===== config.mk =====
export PLATFORM = asap7
export DESIGN_NAME = seq_multiplier
export DESIGN_NICKNAME = d
export VERILOG_FILES = /design/src/rtl/seq_multiplier.sv
export SDC_FILE = /design/constraint.sdc
export NUM_CORES = 1
export LEC_CHECK = 0
export ABC_AREA = 1
export ABC_CLOCK_PERIOD_IN_PS = 485
export BUFFER_PORTS_ARGS = -buffer_cell BUFx2_ASAP7_75t_R
export CORE_UTILIZATION = 45
export CORNER = TC
export CTS_CLUSTER_DIAMETER = 20
export DETAILED_ROUTE_END_ITERATION = 10
export GPL_TIMING_DRIVEN = 0
export PLACE_DENSITY = 0.72
export SETUP_SLACK_MARGIN = 15.0
export SLEW_MARGIN = 15
export SYNTH_ARGS = -nofsm -noshare
export SYNTH_HDL_FRONTEND = slang
export SYNTH_SLANG_ARGS = --single-unit

===== constraint.sdc =====
# times in ps, capacitances in fF
create_clock -name clk -period 485 [get_ports clk]
set_input_delay 97 -clock clk [delete_from_list [all_inputs] [get_ports clk]]
set_output_delay 97 -clock clk [all_outputs]
set_load 3 [all_outputs]

===== src/rtl/seq_multiplier.sv =====
`default_nettype none
// ============================================================================
// Module      : seq_multiplier
// Description : Iterative shift-and-add multiplier for MULT/MULTU. One WIDTH-bit
//               add per CALC cycle, with its carry-out shifted into the
//               partial product. Signed operands are converted to magnitudes
//               at start and the product is negated once at the end.
// Revision    : 1.0 - initial release
// ============================================================================
module seq_multiplier #(
    parameter int WIDTH = 64,
    parameter int CNT_W = 7
) (
    input  logic             clk,
    input  logic             rst,
    input  logic             start,
    input  logic             is_signed,
    input  logic [WIDTH-1:0] a,
    input  logic [WIDTH-1:0] b,
    output logic             busy,
    output logic             done,
    output logic [WIDTH-1:0] hi,
    output logic [WIDTH-1:0] lo
);

    typedef enum logic [1:0] {
        S_IDLE = 2'd0,
        S_LOAD = 2'd1,
        S_CALC = 2'd2,
        S_FIX  = 2'd3
    } state_t;

    localparam logic [CNT_W-1:0]   C_CNT_LAST = CNT_W'(WIDTH - 1);
    localparam logic [CNT_W-1:0]   C_CNT_ONE  = CNT_W'(1);
    localparam logic [WIDTH-1:0]   C_ONE_W    = WIDTH'(1);
    localparam logic [2*WIDTH-1:0] C_ONE_P    = (2*WIDTH)'(1);

    state_t             state_q;
    logic [CNT_W-1:0]   cnt_q;
    logic [WIDTH-1:0]   mcand_q;
    logic [WIDTH-1:0]   acc_q;
    logic [WIDTH-1:0]   low_q;
    logic               neg_q;
    logic               busy_q;
    logic               done_q;
    logic [WIDTH-1:0]   hi_q;
    logic [WIDTH-1:0]   lo_q;

    logic [WIDTH-1:0]   a_mag_d;
    logic [WIDTH-1:0]   b_mag_d;
    logic               neg_d;
    logic [WIDTH:0]     sum_d;
    logic [2*WIDTH-1:0] prod_d;

    // Operand magnitudes, the per-cycle add with carry-out, and the sign fix-up.
    // The most-negative value negates to itself, which read unsigned is the
    // correct magnitude 2^(WIDTH-1).
    always_comb begin
        a_mag_d = (is_signed && a[WIDTH-1]) ? ((~a) + C_ONE_W) : a;
        b_mag_d = (is_signed && b[WIDTH-1]) ? ((~b) + C_ONE_W) : b;
        neg_d   = is_signed & (a[WIDTH-1] ^ b[WIDTH-1]);
        sum_d   = low_q[0] ? ({1'b0, acc_q} + {1'b0, mcand_q}) : {1'b0, acc_q};
        prod_d  = neg_q ? ((~{acc_q, low_q}) + C_ONE_P) : {acc_q, low_q};
    end

    // Control FSM and datapath registers; reset aborts any operation in flight.
    always_ff @(posedge clk) begin
        if (rst) begin
            state_q <= S_IDLE;
            cnt_q   <= '0;
            mcand_q <= '0;
            acc_q   <= '0;
            low_q   <= '0;
            neg_q   <= 1'b0;
            busy_q  <= 1'b0;
            done_q  <= 1'b0;
            hi_q    <= '0;
            lo_q    <= '0;
        end else begin
            done_q <= 1'b0;
            case (state_q)
                S_IDLE: begin
                    if (start) begin
                        // Capture everything now so later operand changes are harmless.
                        mcand_q <= a_mag_d;
                        low_q   <= b_mag_d;
                        neg_q   <= neg_d;
                        busy_q  <= 1'b1;
                        state_q <= S_LOAD;
                    end
                end
                S_LOAD: begin
                    acc_q   <= '0;
                    cnt_q   <= '0;
                    state_q <= S_CALC;
                end
                S_CALC: begin
                    // Shift {carry, acc, low} right by one.
                    acc_q   <= sum_d[WIDTH:1];
                    low_q   <= {sum_d[0], low_q[WIDTH-1:1]};
                    cnt_q   <= cnt_q + C_CNT_ONE;
                    if (cnt_q == C_CNT_LAST) begin
                        state_q <= S_FIX;
                    end
                end
                S_FIX: begin
                    hi_q    <= prod_d[2*WIDTH-1:WIDTH];
                    lo_q    <= prod_d[WIDTH-1:0];
                    done_q  <= 1'b1;
                    busy_q  <= 1'b0;
                    state_q <= S_IDLE;
                end
                default: begin
                    state_q <= S_IDLE;
                end
            endcase
        end
    end

    assign busy = busy_q;
    assign done = done_q;
    assign hi   = hi_q;
    assign lo   = lo_q;

endmodule
`default_nettype wire


===== asap7_excerpts/config.mk =====
# From asap7/config.mk (excerpt)
# The design's config.mk overrides what is set with ?=.
export DONT_USE_CELLS          = *x1p*_ASAP7* *xp*_ASAP7*
export DONT_USE_CELLS          += SDF* ICG*
export IO_PLACER_H             ?= M4
export IO_PLACER_V             ?= M5
export PLACE_DENSITY ?= 0.60
export MIN_ROUTING_LAYER       ?= M2
export MIN_CLK_ROUTING_LAYER   ?= M4
export MAX_ROUTING_LAYER       ?= M7

===== asap7_excerpts/tech.lef =====
# From asap7/lef/asap7_tech_1x_201209.lef (excerpt)
LAYER M1
  TYPE ROUTING ;
  DIRECTION VERTICAL ;
  PITCH 0.036 ;
  WIDTH 0.018 ;
END M1
LAYER M2
  TYPE ROUTING ;
  DIRECTION HORIZONTAL ;
  WIDTH 0.018 ;
  PITCH 0.045 0.036 ;
END M2
LAYER M3
  TYPE ROUTING ;
  DIRECTION VERTICAL ;
  PITCH 0.036 ;
  WIDTH 0.018 ;
END M3
LAYER M4
  TYPE ROUTING ;
  DIRECTION HORIZONTAL ;
  PITCH 0.048 ;
  WIDTH 0.024 ;
END M4
LAYER M5
  TYPE ROUTING ;
  DIRECTION VERTICAL ;
  PITCH 0.048 ;
  WIDTH 0.024 ;
END M5
LAYER M6
  TYPE ROUTING ;
  DIRECTION HORIZONTAL ;
  PITCH 0.064 ;
  WIDTH 0.032 ;
END M6
LAYER M7
  TYPE ROUTING ;
  DIRECTION VERTICAL ;
  PITCH 0.064 ;
  WIDTH 0.032 ;
  TYPE ROUTING ;
  DIRECTION VERTICAL ;
END M7
# From asap7/lef/asap7sc7p5t_28_R_1x_220121a.lef (excerpt)
SITE asap7sc7p5t
  CLASS CORE ;
  SIZE 0.054 BY 0.270 ;
END asap7sc7p5t

===== asap7_excerpts/setRC.tcl =====
# From asap7/setRC.tcl (excerpt)
# Resistance in kohm and capacitance in fF, per um of wire. Final timing uses extracted values instead.
set_layer_rc -layer M2 -resistance 4.62311E-02 -capacitance 1.84542E-01
set_layer_rc -layer M3 -resistance 3.63251E-02 -capacitance 1.53955E-01
set_layer_rc -layer M4 -resistance 2.03083E-02 -capacitance 1.89434E-01
set_layer_rc -layer M5 -resistance 1.93005E-02 -capacitance 1.71593E-01
set_layer_rc -layer M6 -resistance 1.18619E-02 -capacitance 1.76146E-01
set_layer_rc -layer M7 -resistance 1.25311E-02 -capacitance 1.47030E-01
set_wire_rc -signal -resistance 3.23151E-02 -capacitance 1.73323E-01
set_wire_rc -clock -resistance 5.13971E-02 -capacitance 1.44549E-01

===== asap7_excerpts/cells.lib =====
/* Excerpt of the cell library that the flow read, with its values unchanged. It holds, for a
   selection of cell families, the type with the most total area after synthesis (run 1). It also
   covers part of the worst setup path after synthesis (run 1). Delay tables are given for some arcs
   of that path. Units and nominal conditions, the same in each file, are given once. Other cells,
   attributes and tables are omitted. */
/* asap7/lib/NLDM/asap7sc7p5t_AO_RVT_TT_nldm_211120.lib.gz */
library (asap7sc7p5t_AO_RVT_TT_nldm_211120) {
  delay_model : table_lookup;
  capacitive_load_unit (1,ff);
  leakage_power_unit : "1pW";
  time_unit : "1ps";
  voltage_unit : "1V";
  nom_temperature : 25;
  nom_voltage : 0.7;
  operating_conditions (PVT_0P7V_25C) {
    process : 1;
    temperature : 25;
    voltage : 0.7;
  }
  cell (AOI21x1_ASAP7_75t_R) {
    area : 0.11664;
    leakage_power () {
      value : 126.959;
    }
    pin (Y) {
      direction : output;
      function : "(!A1 * !B) + (!A2 * !B)";
    }
    pin (A1) {
      direction : input;
      capacitance : 1.11252;
      rise_capacitance : 1.09883;
      fall_capacitance : 1.11252;
    }
    pin (A2) {
      direction : input;
      capacitance : 0.963289;
      rise_capacitance : 0.963289;
      fall_capacitance : 0.962465;
    }
    pin (B) {
      direction : input;
      capacitance : 1.13437;
      rise_capacitance : 1.13437;
      fall_capacitance : 1.1324;
    }
  }
}
/* asap7/lib/NLDM/asap7sc7p5t_OA_RVT_TT_nldm_211120.lib.gz */
library (asap7sc7p5t_OA_RVT_TT_nldm_211120) {
  lu_table_template (delay_template_7x7_x1) {
    variable_1 : input_net_transition;
    variable_2 : total_output_net_capacitance;
  }
  cell (OAI21x1_ASAP7_75t_R) {
    area : 0.11664;
    pin (Y) {
      direction : output;
      function : "(!A1 * !A2) + (!B)";
      timing () {
        related_pin : "A2";
        timing_sense : negative_unate;
        timing_type : combinational;
        cell_fall (delay_template_7x7_x1) {
          index_1 ("5, 10, 20, 40, 80, 160, 320");
          index_2 ("0.72, 1.44, 2.88, 5.76, 11.52, 23.04, 46.08");
          values ( \
            "7.93771, 10.0274, 14.1564, 22.3488, 38.6922, 71.3622, 136.674", \
            "9.15038, 11.2579, 15.4091, 23.6117, 39.9646, 72.624, 137.934", \
            "11.1191, 13.4981, 17.8524, 26.0543, 42.4635, 75.1129, 140.378", \
            "14.0621, 16.9359, 21.9755, 30.9006, 47.2554, 79.7916, 145.194", \
            "17.9028, 21.7487, 28.0838, 38.6772, 56.7831, 89.4328, 155.082", \
            "22.6691, 27.8013, 36.4449, 50.1675, 72.1214, 108.749, 174.267", \
            "28.2211, 35.3071, 47.0391, 65.5644, 94.2023, 138.655, 212.516" \
          );
        }
      }
    }
    pin (A1) {
      direction : input;
      capacitance : 1.1124;
      rise_capacitance : 1.1124;
      fall_capacitance : 1.09705;
    }
    pin (A2) {
      direction : input;
      capacitance : 0.952497;
      rise_capacitance : 0.952497;
      fall_capacitance : 0.952422;
    }
    pin (B) {
      direction : input;
      capacitance : 1.25069;
      rise_capacitance : 1.24855;
      fall_capacitance : 1.25069;
    }
  }
}
/* asap7/lib/NLDM/asap7sc7p5t_SEQ_RVT_TT_nldm_220123.lib */
library (asap7sc7p5t_SEQ_RVT_TT_nldm_220123) {
  cell (DFFHQNx1_ASAP7_75t_R) {
    area : 0.2916;
    leakage_power () {
      value : 229.737;
    }
    pin (QN) {
      direction : output;
      function : "IQN";
    }
    pin (CLK) {
      direction : input;
      capacitance : 0.474736;
      rise_capacitance : 0.474467;
      fall_capacitance : 0.474736;
    }
    pin (D) {
      direction : input;
      capacitance : 0.558822;
      rise_capacitance : 0.558822;
      fall_capacitance : 0.555706;
    }
    ff (IQN,IQNN) {
      clocked_on : "CLK";
      next_state : "!D";
    }
  }
}
/* asap7/lib/NLDM/asap7sc7p5t_SIMPLE_RVT_TT_nldm_211120.lib.gz */
library (asap7sc7p5t_SIMPLE_RVT_TT_nldm_211120) {
  lu_table_template (delay_template_7x7_x1) {
    variable_1 : input_net_transition;
    variable_2 : total_output_net_capacitance;
  }
  cell (NAND2x1_ASAP7_75t_R) {
    area : 0.08748;
    leakage_power () {
      value : 91.2355;
    }
    pin (Y) {
      direction : output;
      function : "(!A) + (!B)";
    }
    pin (A) {
      direction : input;
      capacitance : 0.990183;
      rise_capacitance : 0.990183;
      fall_capacitance : 0.953971;
    }
    pin (B) {
      direction : input;
      capacitance : 0.990331;
      rise_capacitance : 0.988843;
      fall_capacitance : 0.990331;
    }
  }
  cell (NAND3x1_ASAP7_75t_R) {
    area : 0.16038;
    pin (Y) {
      direction : output;
      function : "(!A) + (!B) + (!C)";
      timing () {
        related_pin : "B";
        timing_sense : negative_unate;
        timing_type : combinational;
        cell_rise (delay_template_7x7_x1) {
          index_1 ("5, 10, 20, 40, 80, 160, 320");
          index_2 ("0.72, 1.44, 2.88, 5.76, 11.52, 23.04, 46.08");
          values ( \
            "12.3234, 15.3164, 21.1702, 32.6901, 55.561, 101.197, 192.364", \
            "13.9522, 16.9927, 22.8846, 34.4441, 57.318, 102.925, 194.118", \
            "17.5412, 20.597, 26.4551, 37.9972, 61.0096, 106.572, 197.652", \
            "23.6048, 27.4735, 33.9196, 45.5237, 68.3281, 114.505, 205.377", \
            "32.4495, 37.5574, 46.3341, 60.4061, 83.6581, 129.042, 219.714", \
            "45.3231, 52.1617, 63.9104, 83.2583, 112.922, 159.861, 249.622", \
            "64.6074, 73.8031, 90.1958, 115.506, 156.452, 217.537, 311.39" \
          );
        }
      }
    }
    pin (A) {
      direction : input;
      capacitance : 1.29358;
      rise_capacitance : 1.29249;
      fall_capacitance : 1.29358;
    }
    pin (B) {
      direction : input;
      capacitance : 1.26033;
      rise_capacitance : 1.26033;
      fall_capacitance : 1.20717;
    }
    pin (C) {
      direction : input;
      capacitance : 1.208;
      rise_capacitance : 1.208;
      fall_capacitance : 1.14982;
    }
  }
  cell (NOR2x1_ASAP7_75t_R) {
    area : 0.08748;
    leakage_power () {
      value : 82.0628;
    }
    pin (Y) {
      direction : output;
      function : "(!A * !B)";
    }
    pin (A) {
      direction : input;
      capacitance : 1.00136;
      rise_capacitance : 0.963743;
      fall_capacitance : 1.00136;
    }
    pin (B) {
      direction : input;
      capacitance : 1.01718;
      rise_capacitance : 1.01718;
      fall_capacitance : 1.01471;
    }
  }
  cell (XOR2x2_ASAP7_75t_R) {
    area : 0.16038;
    leakage_power () {
      value : 239.295;
    }
    pin (Y) {
      direction : output;
      function : "(A * !B) + (!A * B)";
    }
    pin (A) {
      direction : input;
      capacitance : 0.920837;
      rise_capacitance : 0.839147;
      fall_capacitance : 0.920837;
    }
    pin (B) {
      direction : input;
      capacitance : 0.972031;
      rise_capacitance : 0.972031;
      fall_capacitance : 0.964337;
    }
  }
}

After elaboration in Yosys (flattened, before gate mapping)

Cells that the tools add are included.
Widths: inputs -> output; s select.

Register bits: 332
Input bits: 132
Logic and storage cells: 50

$add $sub $neg: 5
Equality and inequality tests: 6
Multiplexer cells: 14
Bitwise logic cells: 5
Reductions and logical operators: 10

Operator list:

| operator                | number |
|---|---|
| $pmux 64 s2             | 2 |
| $mux 64                 | 3 |
| $add 128x1->128 const B | 1 |
| $add 64x1->64 const B   | 2 |
| $mux 128                | 1 |
| $not 128->128           | 1 |
| $not 64->64             | 2 |
| $add 64x64->65          | 1 |
| $mux 65                 | 1 |
| $pmux 7 s2              | 1 |
| $pmux 2 s4              | 1 |
| $reduce_and 2->1        | 4 |
| $add 7x1->7 const B     | 1 |
| $eq 7x6->1 const B      | 1 |
| $reduce_bool 2->1       | 3 |
| $eq 2x2->1 const B      | 2 |
| $mux 2                  | 2 |
| $ne 2x2->1 const B      | 2 |
| $eq 2x1->1 const B      | 1 |
| $logic_and 1x1->1       | 2 |
| $logic_not 2->1         | 1 |
| $mux 1                  | 2 |
| $pmux 1 s2              | 1 |
| $and 1x1->1             | 1 |
| $xor 1x1->1             | 1 |

Depth between registers and ports, before layout

Gate-level depths: netlist (run 1).

Word-level depth: 5
Depth in mapped cells: 15

Least setup slack after synthesis (run 1)

No wires, ideal clock.

Path type: input port to flip-flop
Start: in b[2]
End: reg low_q[56]
Arrival time: 341.5 ps
Path slack: 122.0 ps
Stages: 11
Path through: INVx1 NAND3x1 NOR2x1 NAND3x1 NOR3x1 NAND3x1 OAI21x1 NAND2x1 AND2x2 OAI21x1 AOI21x1

Cells in the longest elaborated chain, start to end: 5

RTL lines:

| item                 | RTL line | RTL |
|---|---|---|
| from (decl)          | 19       | `input logic [WIDTH-1:0] b,` |
| $not 64->64          | 60       | `b_mag_d = (is_signed && b[WIDTH-1]) ? ((~b) + C_ONE_W) : b;` |
| $add 64x1->64        | 60       |  |
| $mux 64              | 60       |  |
| $mux 64              | 83       | `if (start) begin` |
| $pmux 64 s2          | 81       | `case (state_q)` |
| to (signal assigned) | 86       | `low_q <= b_mag_d;` |
| to (signal assigned) | 100      | `low_q <= {sum_d[0], low_q[WIDTH-1:1]};` |
| to (decl)            | 42       | `logic [WIDTH-1:0] low_q;` |

Every way passes these cells. The select of a mux whose other input is x is not followed.
A chain may end at the register's enable or synchronous reset.

Worst setup path after layout (run 1)

Start: reg acc_q[1]
End: reg acc_q[45]

Cells in the longest elaborated chain, start to end: 3

RTL lines:

| item                   | RTL line | RTL |
|---|---|---|
| from (decl)            | 41       | `logic [WIDTH-1:0] acc_q;` |
| from (signal assigned) | 99       | `acc_q <= sum_d[WIDTH:1];` |
| $add 64x64->65         | 62       | `sum_d = low_q[0] ? ({1'b0, acc_q} + {1'b0, mcand_q}) : {1'b0, acc_q};` |
| $mux 65                | 62       |  |
| $pmux 64 s2            | 81       |  |

Every way passes these cells.

Cells and area after synthesis (run 1), for the excerpt's cell types

Instances and area:

| cell type        | number | area of all instances (um2) |
|---|---|---|
| DFFHQNx1         | 332    | 96.811 |
| AOI21x1          | 382    | 44.556 |
| XOR2x2           | 244    | 39.133 |
| NAND2x1          | 369    | 32.280 |
| NOR2x1           | 333    | 29.131 |
| OAI21x1          | 242    | 28.227 |
| NAND3x1          | 27     | 4.330 |
| other types (38) | 2102   | 172.394 |
| total            | 4031   | 446.862 |

Slew, load and delay along the worst setup path after synthesis (run 1)

No wires, ideal clock.

Path type: input port to flip-flop
Input arrival: 97.0 ps

Arc by arc:

| cell type | timing arc | transitions | input transition (ps) | fanout | output load (fF) | cell delay (ps) | arrival at the output (ps) |
|---|---|---|---|---|---|---|---|
| INVx1     | A->Y       | rise->fall  | 0.0                   | 3      | 3.13             | 12.1            | 109.1 |
| NAND3x1   | B->Y       | fall->rise  | 22.3                  | 3      | 3.02             | 27.9            | 137.0 |
| NOR2x1    | B->Y       | rise->fall  | 39.4                  | 3      | 2.44             | 24.0            | 161.0 |
| NAND3x1   | A->Y       | fall->rise  | 25.7                  | 4      | 3.44             | 28.3            | 189.3 |
| NOR3x1    | A->Y       | rise->fall  | 43.2                  | 4      | 3.40             | 30.1            | 219.5 |
| NAND3x1   | A->Y       | fall->rise  | 35.1                  | 4      | 3.85             | 33.4            | 252.8 |
| OAI21x1   | A2->Y      | rise->fall  | 46.5                  | 3      | 2.90             | 23.0            | 275.9 |
| NAND2x1   | B->Y       | fall->rise  | 31.8                  | 2      | 1.48             | 20.3            | 296.2 |
| AND2x2    | B->Y       | rise->rise  | 22.4                  | 1      | 1.11             | 23.9            | 320.1 |
| OAI21x1   | A1->Y      | rise->fall  | 10.6                  | 1      | 0.96             | 9.6             | 329.7 |
| AOI21x1   | A2->Y      | fall->rise  | 13.4                  | 1      | 0.56             | 11.8            | 341.5 |

Arrival time: 341.5 ps
Data required time: 463.5 ps
Path slack: 122.0 ps

==> results of run 1 <==
## stage by stage
step / hold slack [ps] / instances / cell area, um^2
5_1_grt: 24.5 / 4619 / 484
4_1_cts: 18.3 / 4619 / 484
3_3_place_gp: 66.2 / 4582 / 474
3_5_place_dp: 66.1 / 4582 / 474
6_report: 26.4 / 4619 / 484
2_1_floorplan: 60.0 / 4031 / 447
## synth_stat cells (10+ instances only)
cell / number / share of area [%]
NOR2x1: 333 / 6.5
BUFx6f: 10 / 0.33
OA211x2: 14 / 0.37
MAJx2: 12 / 0.35
INVx1: 570 / 5.6
NOR3x1: 20 / 0.72
AO21x1: 459 / 9.0
NAND2x2: 11 / 0.36
OR2x2: 44 / 0.86
AND3x1: 118 / 2.3
OR4x1: 12 / 0.27
AND4x1: 93 / 2.1
DFFHQNx1: 332 / 22
BUFx3: 28 / 0.55
OAI21x1: 242 / 6.3
XNOR2x2: 59 / 2.1
NOR2x2: 19 / 0.62
OA21x2: 174 / 4.0
AOI21x1: 382 / 10
AND2x2: 194 / 3.8
NAND2x1: 369 / 7.2
OR3x1: 25 / 0.49
BUFx2: 167 / 2.7
NAND3x1: 27 / 0.97
INVx2: 23 / 0.30
XOR2x2: 244 / 8.8
## metal layers
metal / vias up / wire, um / global-route usage [%]
M6: 0 / 0 / 0
M5: 0 / 212 / 1.41
M4: 214 / 1640 / 4.04
M7: - / 0 / 0
M3: 2521 / 5260 / 22.9
M1: 13600 / - / -
M2: 19200 / 5340 / 35.1
## registers in the layout, summed over array words and instances (netlist names)
| register | count |
|---|---|
| busy | 1 |
| lo | 64 |
| state_q | 2 |
| acc_q | 64 |
| neg_q | 1 |
| hi | 64 |
| low_q | 64 |
| done | 1 |
| cnt_q | 7 |
| mcand_q | 64 |
## path summary, 6_finish.rpt
kind,from,endpoint,depth (start not counted)
setup reg to reg,acc_q[1]$_SDFFE_PP0P_,acc_q[45]$_SDFFE_PP0P_,13
setup / recovery,acc_q[1]$_SDFFE_PP0P_,acc_q[45]$_SDFFE_PP0P_,13
hold reg to reg,hi[30]$_SDFFE_PP0P_,hi[30]$_SDFFE_PP0P_,2
hold / removal,a[56],mcand_q[56]$_SDFFE_PP0P_,3
## power by group
part	leakage [nW]	total, W	internal, W	switching (W)
logic	365	0.000988	0.000433	0.000554
clock network	13.1	0.000660	0.000333	0.000328
registers	73.7	0.000935	0.000878	0.0000576
total	452	0.00258	0.00164	0.000939
## kinds of logic after synthesis
family / share of synthesized area [%]
fa+ha+maj: 0.398
buf+inv: 9.58
xor+xnor: 11.2
flops: 21.7
simple gates: 27.0
compound gates: 30.2
## layout make-up
class / count / share of cell area, %
Buffer: 209 / 3.42
Inverter: 593 / 5.43
Multi-Input combinational cell: 2897 / 63.5
Sequential cell: 332 / 20.0
Clock buffer: 26 / 1.50
Tap cell: 291 / 1.75
Clock inverter: 11 / 0.482
Timing Repair Buffer: 260 / 3.92
## critical path, stage by stage (launching register included)
cell and delay [ps]:
DFFHQNx1 83, INVx1 38, FAx1 45, INVx1 18, NAND2x1 20, AOI21x1 19
AOI21x1 26, NOR2x1 27, OAI21x1 29, NAND2x1 22, AOI21x1 20, AND2x2 25
OAI21x1 12, AOI21x1 14
==> metrics.csv, run 1 <==
metric,value,unit
ys_dominant_reg_cell,DFFHQNx1,
synthDistinctLibCells,45,
initialDrtViolationCount,534,
outcome,completed,
drt_first_pass_iters,4,
rows,116,
start_util,45.3,%
h-tree-depth,1,
cts_inserted_buffers,21,
pin_count,262,
async_flop_share,0,%
grt_util_all_layers,12.9,%
via_per_inst,7.70,
wl_per_cell,2.70,um
drtAntennaViolNets,0,
cap_viol_max_count,0,
p_leak,452,nW
io_buffers,260,
final_cell_mix,"INVx1, AO21x1, BUFx2, AOI21x1, NAND2x1",
yosys_warnings,1,
cts_root_buffer,BUFx8,
drv_slew,0,
clock_sinks,332,
seqCellArea,96.8,um^2
grt_pass1_vias,30300,
start_kind,flop,
finalSetupViolCount,0,
drcViolationCount,0,
synth-seq-cells,332,
hold_violations,0,
period_needed,421,ps
post_cts_resized,0,
avgSynthCellArea,0.111,um^2
grt_max_degree,26,
rsz0062_at_grt,false,
cp.arrival,496,ps
overflow,0,
drive_above_1_share,30.2,%
hold_class,in -> reg,
critPathMaxFanout,6,
worst_pin_slew,92.5,ps
core,986,um^2
syn-num-nets,4164,
cts_setup_buffers,0,
dpl.hpwl,10.8,mm
yosysSeqAreaShare,21.7,%
final_common_cell,INVx1,
skew,10.7,ps
multi_input_area,307,um^2
layout.nets,4447,
relSlewSlack,71.1,%
area_growth,8.28,%
die_w,33.5,um
cts.hold.buffers_added,0,
clock_path_buffers,3,
end_kind,flop,
setup-tns-final,0,ps
vdd_drop_max,0.00271,V
finalWorstSetupSlack,64.2,ps
pre_cts_ws,68.1,ps
finalCritPeriodShare,86.8,%
clkTransAtPathRegs,20,ps
grt_pass1_wl,17.9,mm
r2r_slack,64,ps
cts_tree,built,
cp.required,560,ps
powerDensity,5340,nW/um^2
netlist_area,447,um^2
diodes,0,
path_class,reg -> reg,
dieArea,1120,um^2
syn_inst,4031,
routed_wl,12.4,mm
clkLatencyLatePin,98,ps
die_h,33.5,um
power,0.00258,W
post-route-util,49.1,%
place.gp.congestion,0.636,
fmax,2380,MHz
fill_cells,5453,
num_vias,35600,
No activity file was read; power rests on OpenSTA's default activity.
==> run 2: changes to the inputs <==
--- a/config.mk
+++ b/config.mk
@@ -7,7 +7,7 @@
 export LEC_CHECK = 0
 export ABC_AREA = 1
 export ABC_CLOCK_PERIOD_IN_PS = 485
-export BUFFER_PORTS_ARGS = -buffer_cell BUFx2_ASAP7_75t_R
+export BUFFER_PORTS_ARGS = -buffer_cell BUFx4_ASAP7_75t_R
 export CORE_UTILIZATION = 45
 export CORNER = TC
 export CTS_CLUSTER_DIAMETER = 20
==> metrics.csv, run 2 (same netlist as run 1, synthesis figures left out) <==
metric,value,unit
period_needed,415,ps
finalSetupViolCount,0,
finalCritPeriodShare,85.5,%
initialDrtViolationCount,598,
cts_tree,built,
final_cells,4620,
grt_pass1_wl,17.9,mm
relSlewSlack,71.3,%
vdd_drop_max,0.00276,V
powerDensity,5350,nW/um^2
final_cell_mix,"INVx1, AO21x1, AOI21x1, NAND2x1, NOR2x1",
p_leak,471,nW
h-tree-depth,1,
internal_power,0.00171,W
clockPowerShare,26.2,%
design_area,491,um^2
grt_max_degree,24,
cpPeakStageDelay,81,ps
cts_inserted_buffers,21,
start_kind,flop,
rsz0062_at_grt,false,
num_vias,35300,
grt_util_all_layers,12.9,%
post_cts_resized,0,
io_buffers,260,
worst_pin_slew,92.0,ps
die_w,33.5,um
clkLatencyLatePin,96,ps
placed_cell_area,482,um^2
switching_share,35.0,%
overflow,0,
cts_root_buffer,BUFx8,
post-route-util,49.8,%
pin_count,262,
area_growth,9.95,%
wl_per_cell,2.69,um
via_per_inst,7.64,
core,986,um^2
setup-tns-final,0,ps
drive_above_1_share,30.3,%
drtAntennaViolNets,0,
outcome,completed,
worstPathCellList,INVx1 > FAx1 > INVx1 > NAND2x1 > AOI21x1 > AOI21x1 > NOR2x1 > OAI21x1 > NAND2x1 > AOI21x1 > AND2x2 > OAI21x1 > AOI21x1,
final_common_cell,INVx1,
clock_sinks,332,
layout.nets,4447,
place.gp.congestion,0.638,
critPathMaxFanout,6,
hold_violations,0,
dpl.hpwl,10.8,mm
cp.arrival,491,ps
routed_wl,12.4,mm
rows,116,
p_comb_share,38.2,%
hold_class,in -> reg,
diodes,0,
seqPwrFrac,35.7,%
place_inst,4582,
drt_first_pass_iters,6,
dieArea,1120,um^2
skew,10.2,ps
switchingPower,0.000919,W
fmax,2410,MHz
drcViolationCount,0,
end_kind,flop,
path_class,reg -> reg,
drv_slew,0,
cap_viol_max_count,0,
crit_top_cell,AOI21x1,
cts.hold.buffers_added,0,
cp.required,561,ps
slowest_stage,DFFHQNx1,
die_h,33.5,um
start_util,45.3,%
clkTransAtPathRegs,18,ps
clock_path_buffers,3,
cts_setup_buffers,0,
grt_pass1_vias,30200,
-- run 2: area by class of cell --
| class | instances | area (um^2) |
|---|---|---|
| Buffer | 209 | 16.5 |
| Clock buffer | 33 | 8.62 |
| Clock inverter | 5 | 0.846 |
| Fill cell | 5424 | 495 |
| Inverter | 593 | 26.3 |
| Multi-Input combinational cell | 2897 | 307 |
| Sequential cell | 332 | 96.8 |
| Tap cell | 291 | 8.49 |
| Timing Repair Buffer | 260 | 26.5 |
-- run 2: power by group through the flow --
| stage | sequential, W | combinational, W | clock (W) |
|---|---|---|---|
| floorplan | 0.000948 | 0.000824 | 0 |
| global placement | 0.000962 | 0.000989 | 0 |
| detailed placement | 0.000963 | 0.000994 | 0 |
| CTS | 0.000936 | 0.000996 | 0.000690 |
| global route | 0.000937 | 0.00104 | 0.000714 |
| finish | 0.000938 | 0.00100 | 0.000687 |
-- run 2: worst max-delay path, delay by kind of cell (launching register included) --
family | cells | cell delay, ps
compound gates | 6 | 117
simple gates | 4 | 96
flops | 1 | 81
buf+inv | 2 | 56
fa+ha+maj | 1 | 44
-- run 2: per-stage QoR --
step | hold slack, ps | power, W | worst slack (ps)
finish | 30.7 | 0.00263 | 70.1
global route | 26.9 | 0.00269 | 57.6
CTS | 25.5 | 0.00262 | 77.2
detailed placement | 66.1 | 0.00196 | 65.2
global placement | 66.3 | 0.00195 | 65.8
floorplan | 60.0 | 0.00177 | 122
-- run 2: final timing paths --
kind	cells past startpoint	slack, ps	start	to
max reg2reg	13	70	acc_q[1]$_SDFFE_PP0P_	acc_q[37]$_SDFFE_PP0P_
min reg2reg	2	66	hi[42]$_SDFFE_PP0P_	hi[42]$_SDFFE_PP0P_
min	3	31	a[60]	mcand_q[60]$_SDFFE_PP0P_
max	13	70	acc_q[1]$_SDFFE_PP0P_	acc_q[37]$_SDFFE_PP0P_
-- run 2: routing by layer --
layer | up-vias | GRT usage (%) | routed length (um)
M6 | 4 | 0.0165 | 2
M5 | 4 | 1.65 | 237
M1 | 13600 | - | -
M3 | 2372 | 22.7 | 5210
M4 | 210 | 4.21 | 1650
M2 | 19100 | 34.6 | 5320
M7 | - | 0.188 | 21
==> run 3: changes to the inputs <==
--- a/config.mk
+++ b/config.mk
@@ -6,10 +6,11 @@
 export NUM_CORES = 1
 export LEC_CHECK = 0
 export ABC_AREA = 1
-export ABC_CLOCK_PERIOD_IN_PS = 485
+export ABC_CLOCK_PERIOD_IN_PS = 525
 export BUFFER_PORTS_ARGS = -buffer_cell BUFx4_ASAP7_75t_R
 export CORE_UTILIZATION = 45
 export CORNER = TC
+export CTS_BUF_LIST = BUFx2_ASAP7_75t_R
 export CTS_CLUSTER_DIAMETER = 20
 export DETAILED_ROUTE_END_ITERATION = 10
 export GPL_TIMING_DRIVEN = 0
@@ -19,3 +20,4 @@
 export SYNTH_ARGS = -nofsm -noshare
 export SYNTH_HDL_FRONTEND = slang
 export SYNTH_SLANG_ARGS = --single-unit
+export TNS_END_PERCENT = 10
==> constraint.sdc (replaced) <==
# times in ps, capacitances in fF
create_clock -name clk -period 525 [get_ports clk]
set_input_delay 105 -clock clk [delete_from_list [all_inputs] [get_ports clk]]
set_output_delay 105 -clock clk [all_outputs]
set_load 3 [all_outputs]
==> metrics.csv, run 3 (same netlist as run 1, synthesis figures left out) <==
metric,value,unit
fill_cells,5457,
worstPathCellList,INVx1 > FAx1 > INVx1 > NAND2x1 > AOI21x1 > AOI21x1 > NOR2x1 > OAI21x1 > NAND2x1 > AOI21x1 > AND2x2 > OAI21x1 > AOI21x1,
setup-tns-final,0,ps
grt_max_degree,16,
hold_class,in -> reg,
start_kind,flop,
core,986,um^2
finalSetupViolCount,0,
pre_cts_ws,97.2,ps
io_buffers,260,
cts_tree,built,
place.gp.congestion,0.638,
clockPowerShare,20.2,%
num_vias,35400,
clkLatencyLatePin,122,ps
initialDrtViolationCount,590,
clock_path_buffers,3,
grt_util_all_layers,13.0,%
die_w,33.5,um
cts_root_buffer,BUFx2,
worst_pin_slew,92.4,ps
area_growth,9.48,%
dpl.hpwl,10.8,mm
hold_violations,0,
cts_setup_buffers,0,
cp.arrival,517,ps
finalCritPeriodShare,79.6,%
routed_wl,12.5,mm
place_inst,4582,
cp.required,625,ps
final_cells,4685,
internal_power,0.00139,W
p_comb_share,41.4,%
layout.nets,4484,
rsz0062_at_grt,false,
cap_viol_max_count,0,
relSlewSlack,71.1,%
drtAntennaViolNets,0,
p_leak,464,nW
seqCellArea,96.8,um^2
overflow,0,
start_util,45.3,%
skew,17.5,ps
fmax,2390,MHz
drive_above_1_share,31.3,%
switching_share,37.9,%
dieArea,1120,um^2
cpPeakStageDelay,84,ps
wl_per_cell,2.66,um
clock_sinks,332,
critPathMaxFanout,6,
path_class,reg -> reg,
grt_pass1_wl,17.9,mm
drcViolationCount,0,
post_cts_resized,0,
crit_top_cell,AOI21x1,
end_kind,flop,
seqPwrFrac,38.4,%
powerDensity,4570,nW/um^2
outcome,completed,
switchingPower,0.000848,W
period_needed,418,ps
diodes,0,
cts.hold.buffers_added,0,
vdd_drop_max,0.00180,V
via_per_inst,7.55,
clkTransAtPathRegs,25,ps
pin_count,262,
grt_pass1_vias,30500,
rows,116,
finalWorstSetupSlack,107,ps
cts_inserted_buffers,58,
final_cell_mix,"INVx1, AO21x1, AOI21x1, NAND2x1, NOR2x1",
h-tree-depth,2,
drv_slew,0,
drt_first_pass_iters,4,
die_h,33.5,um
slowest_stage,DFFHQNx1,
multi_input_area,307,um^2
final_common_cell,INVx1,
[run 3: changes by cell type in the layout (fill, tap and decap cells not counted), sizes merged]
cell	before	now
BUF	502	554
CKINVDC	1	0
INV	597	611
[run 3: area by class of cell]
class                   instances  area share (%)
multi-input cells            2897            62.8
flip-flops and latches        332            19.8
repair buffers                260            5.42
inverters                     593            5.37
plain buffers                 209            3.38
well taps                     291            1.73
clock buffers                  85            1.27
clock inverters                18           0.232
[run 3: per-stage QoR]
step                      area [um^2]  hold WS [ps]  util [%]  total power [W]
after floorplan                   447          60.0         -          0.00164
after global placement            482          66.3      48.9          0.00180
after detailed placement          482          66.1      48.9          0.00181
after CTS                         489          12.4      49.6          0.00223
after global routing              489          7.55      49.6          0.00231
final                             489          21.1      49.6          0.00224
[run 3: per-layer routing]
layer	vias to the layer above	wire length [um]	track usage (%)
M6	6	5	0.0165
M4	234	1690	4.37
M2	18900	5300	34.8
M5	12	269	1.91
M3	2455	5180	22.7
M1	13700	-	-
M7	-	23	0.188
[run 3: worst max-delay path, delay by kind of cell (launching register included)]
kind	cells	cell delay (ps)
AO/OA/AOI/OAI	6	117
adder cells (fa/ha/maj)	1	44
buffers and inverters	2	57
flip-flops	1	84
AND/OR/NAND/NOR	4	93
[run 3: path summary, 6_finish.rpt]
check | start | to | slack [ps] | cells past startpoint
max reg2reg | acc_q[1]$_SDFFE_PP0P_ | acc_q[45]$_SDFFE_PP0P_ | 107 | 13
min reg2reg | hi[42]$_SDFFE_PP0P_ | hi[42]$_SDFFE_PP0P_ | 66 | 2
min | a[60] | mcand_q[60]$_SDFFE_PP0P_ | 21 | 3
max | acc_q[1]$_SDFFE_PP0P_ | acc_q[45]$_SDFFE_PP0P_ | 107 | 13
[run 3: power groups by stage]
stage | Clock [W] | Sequential (W) | Combinational (W)
finish | 0.000453 | 0.000859 | 0.000926
global route | 0.000484 | 0.000861 | 0.000960
CTS | 0.000455 | 0.000857 | 0.000920
detailed placement | 0 | 0.000889 | 0.000918
global placement | 0 | 0.000888 | 0.000914
floorplan | 0 | 0.000876 | 0.000761
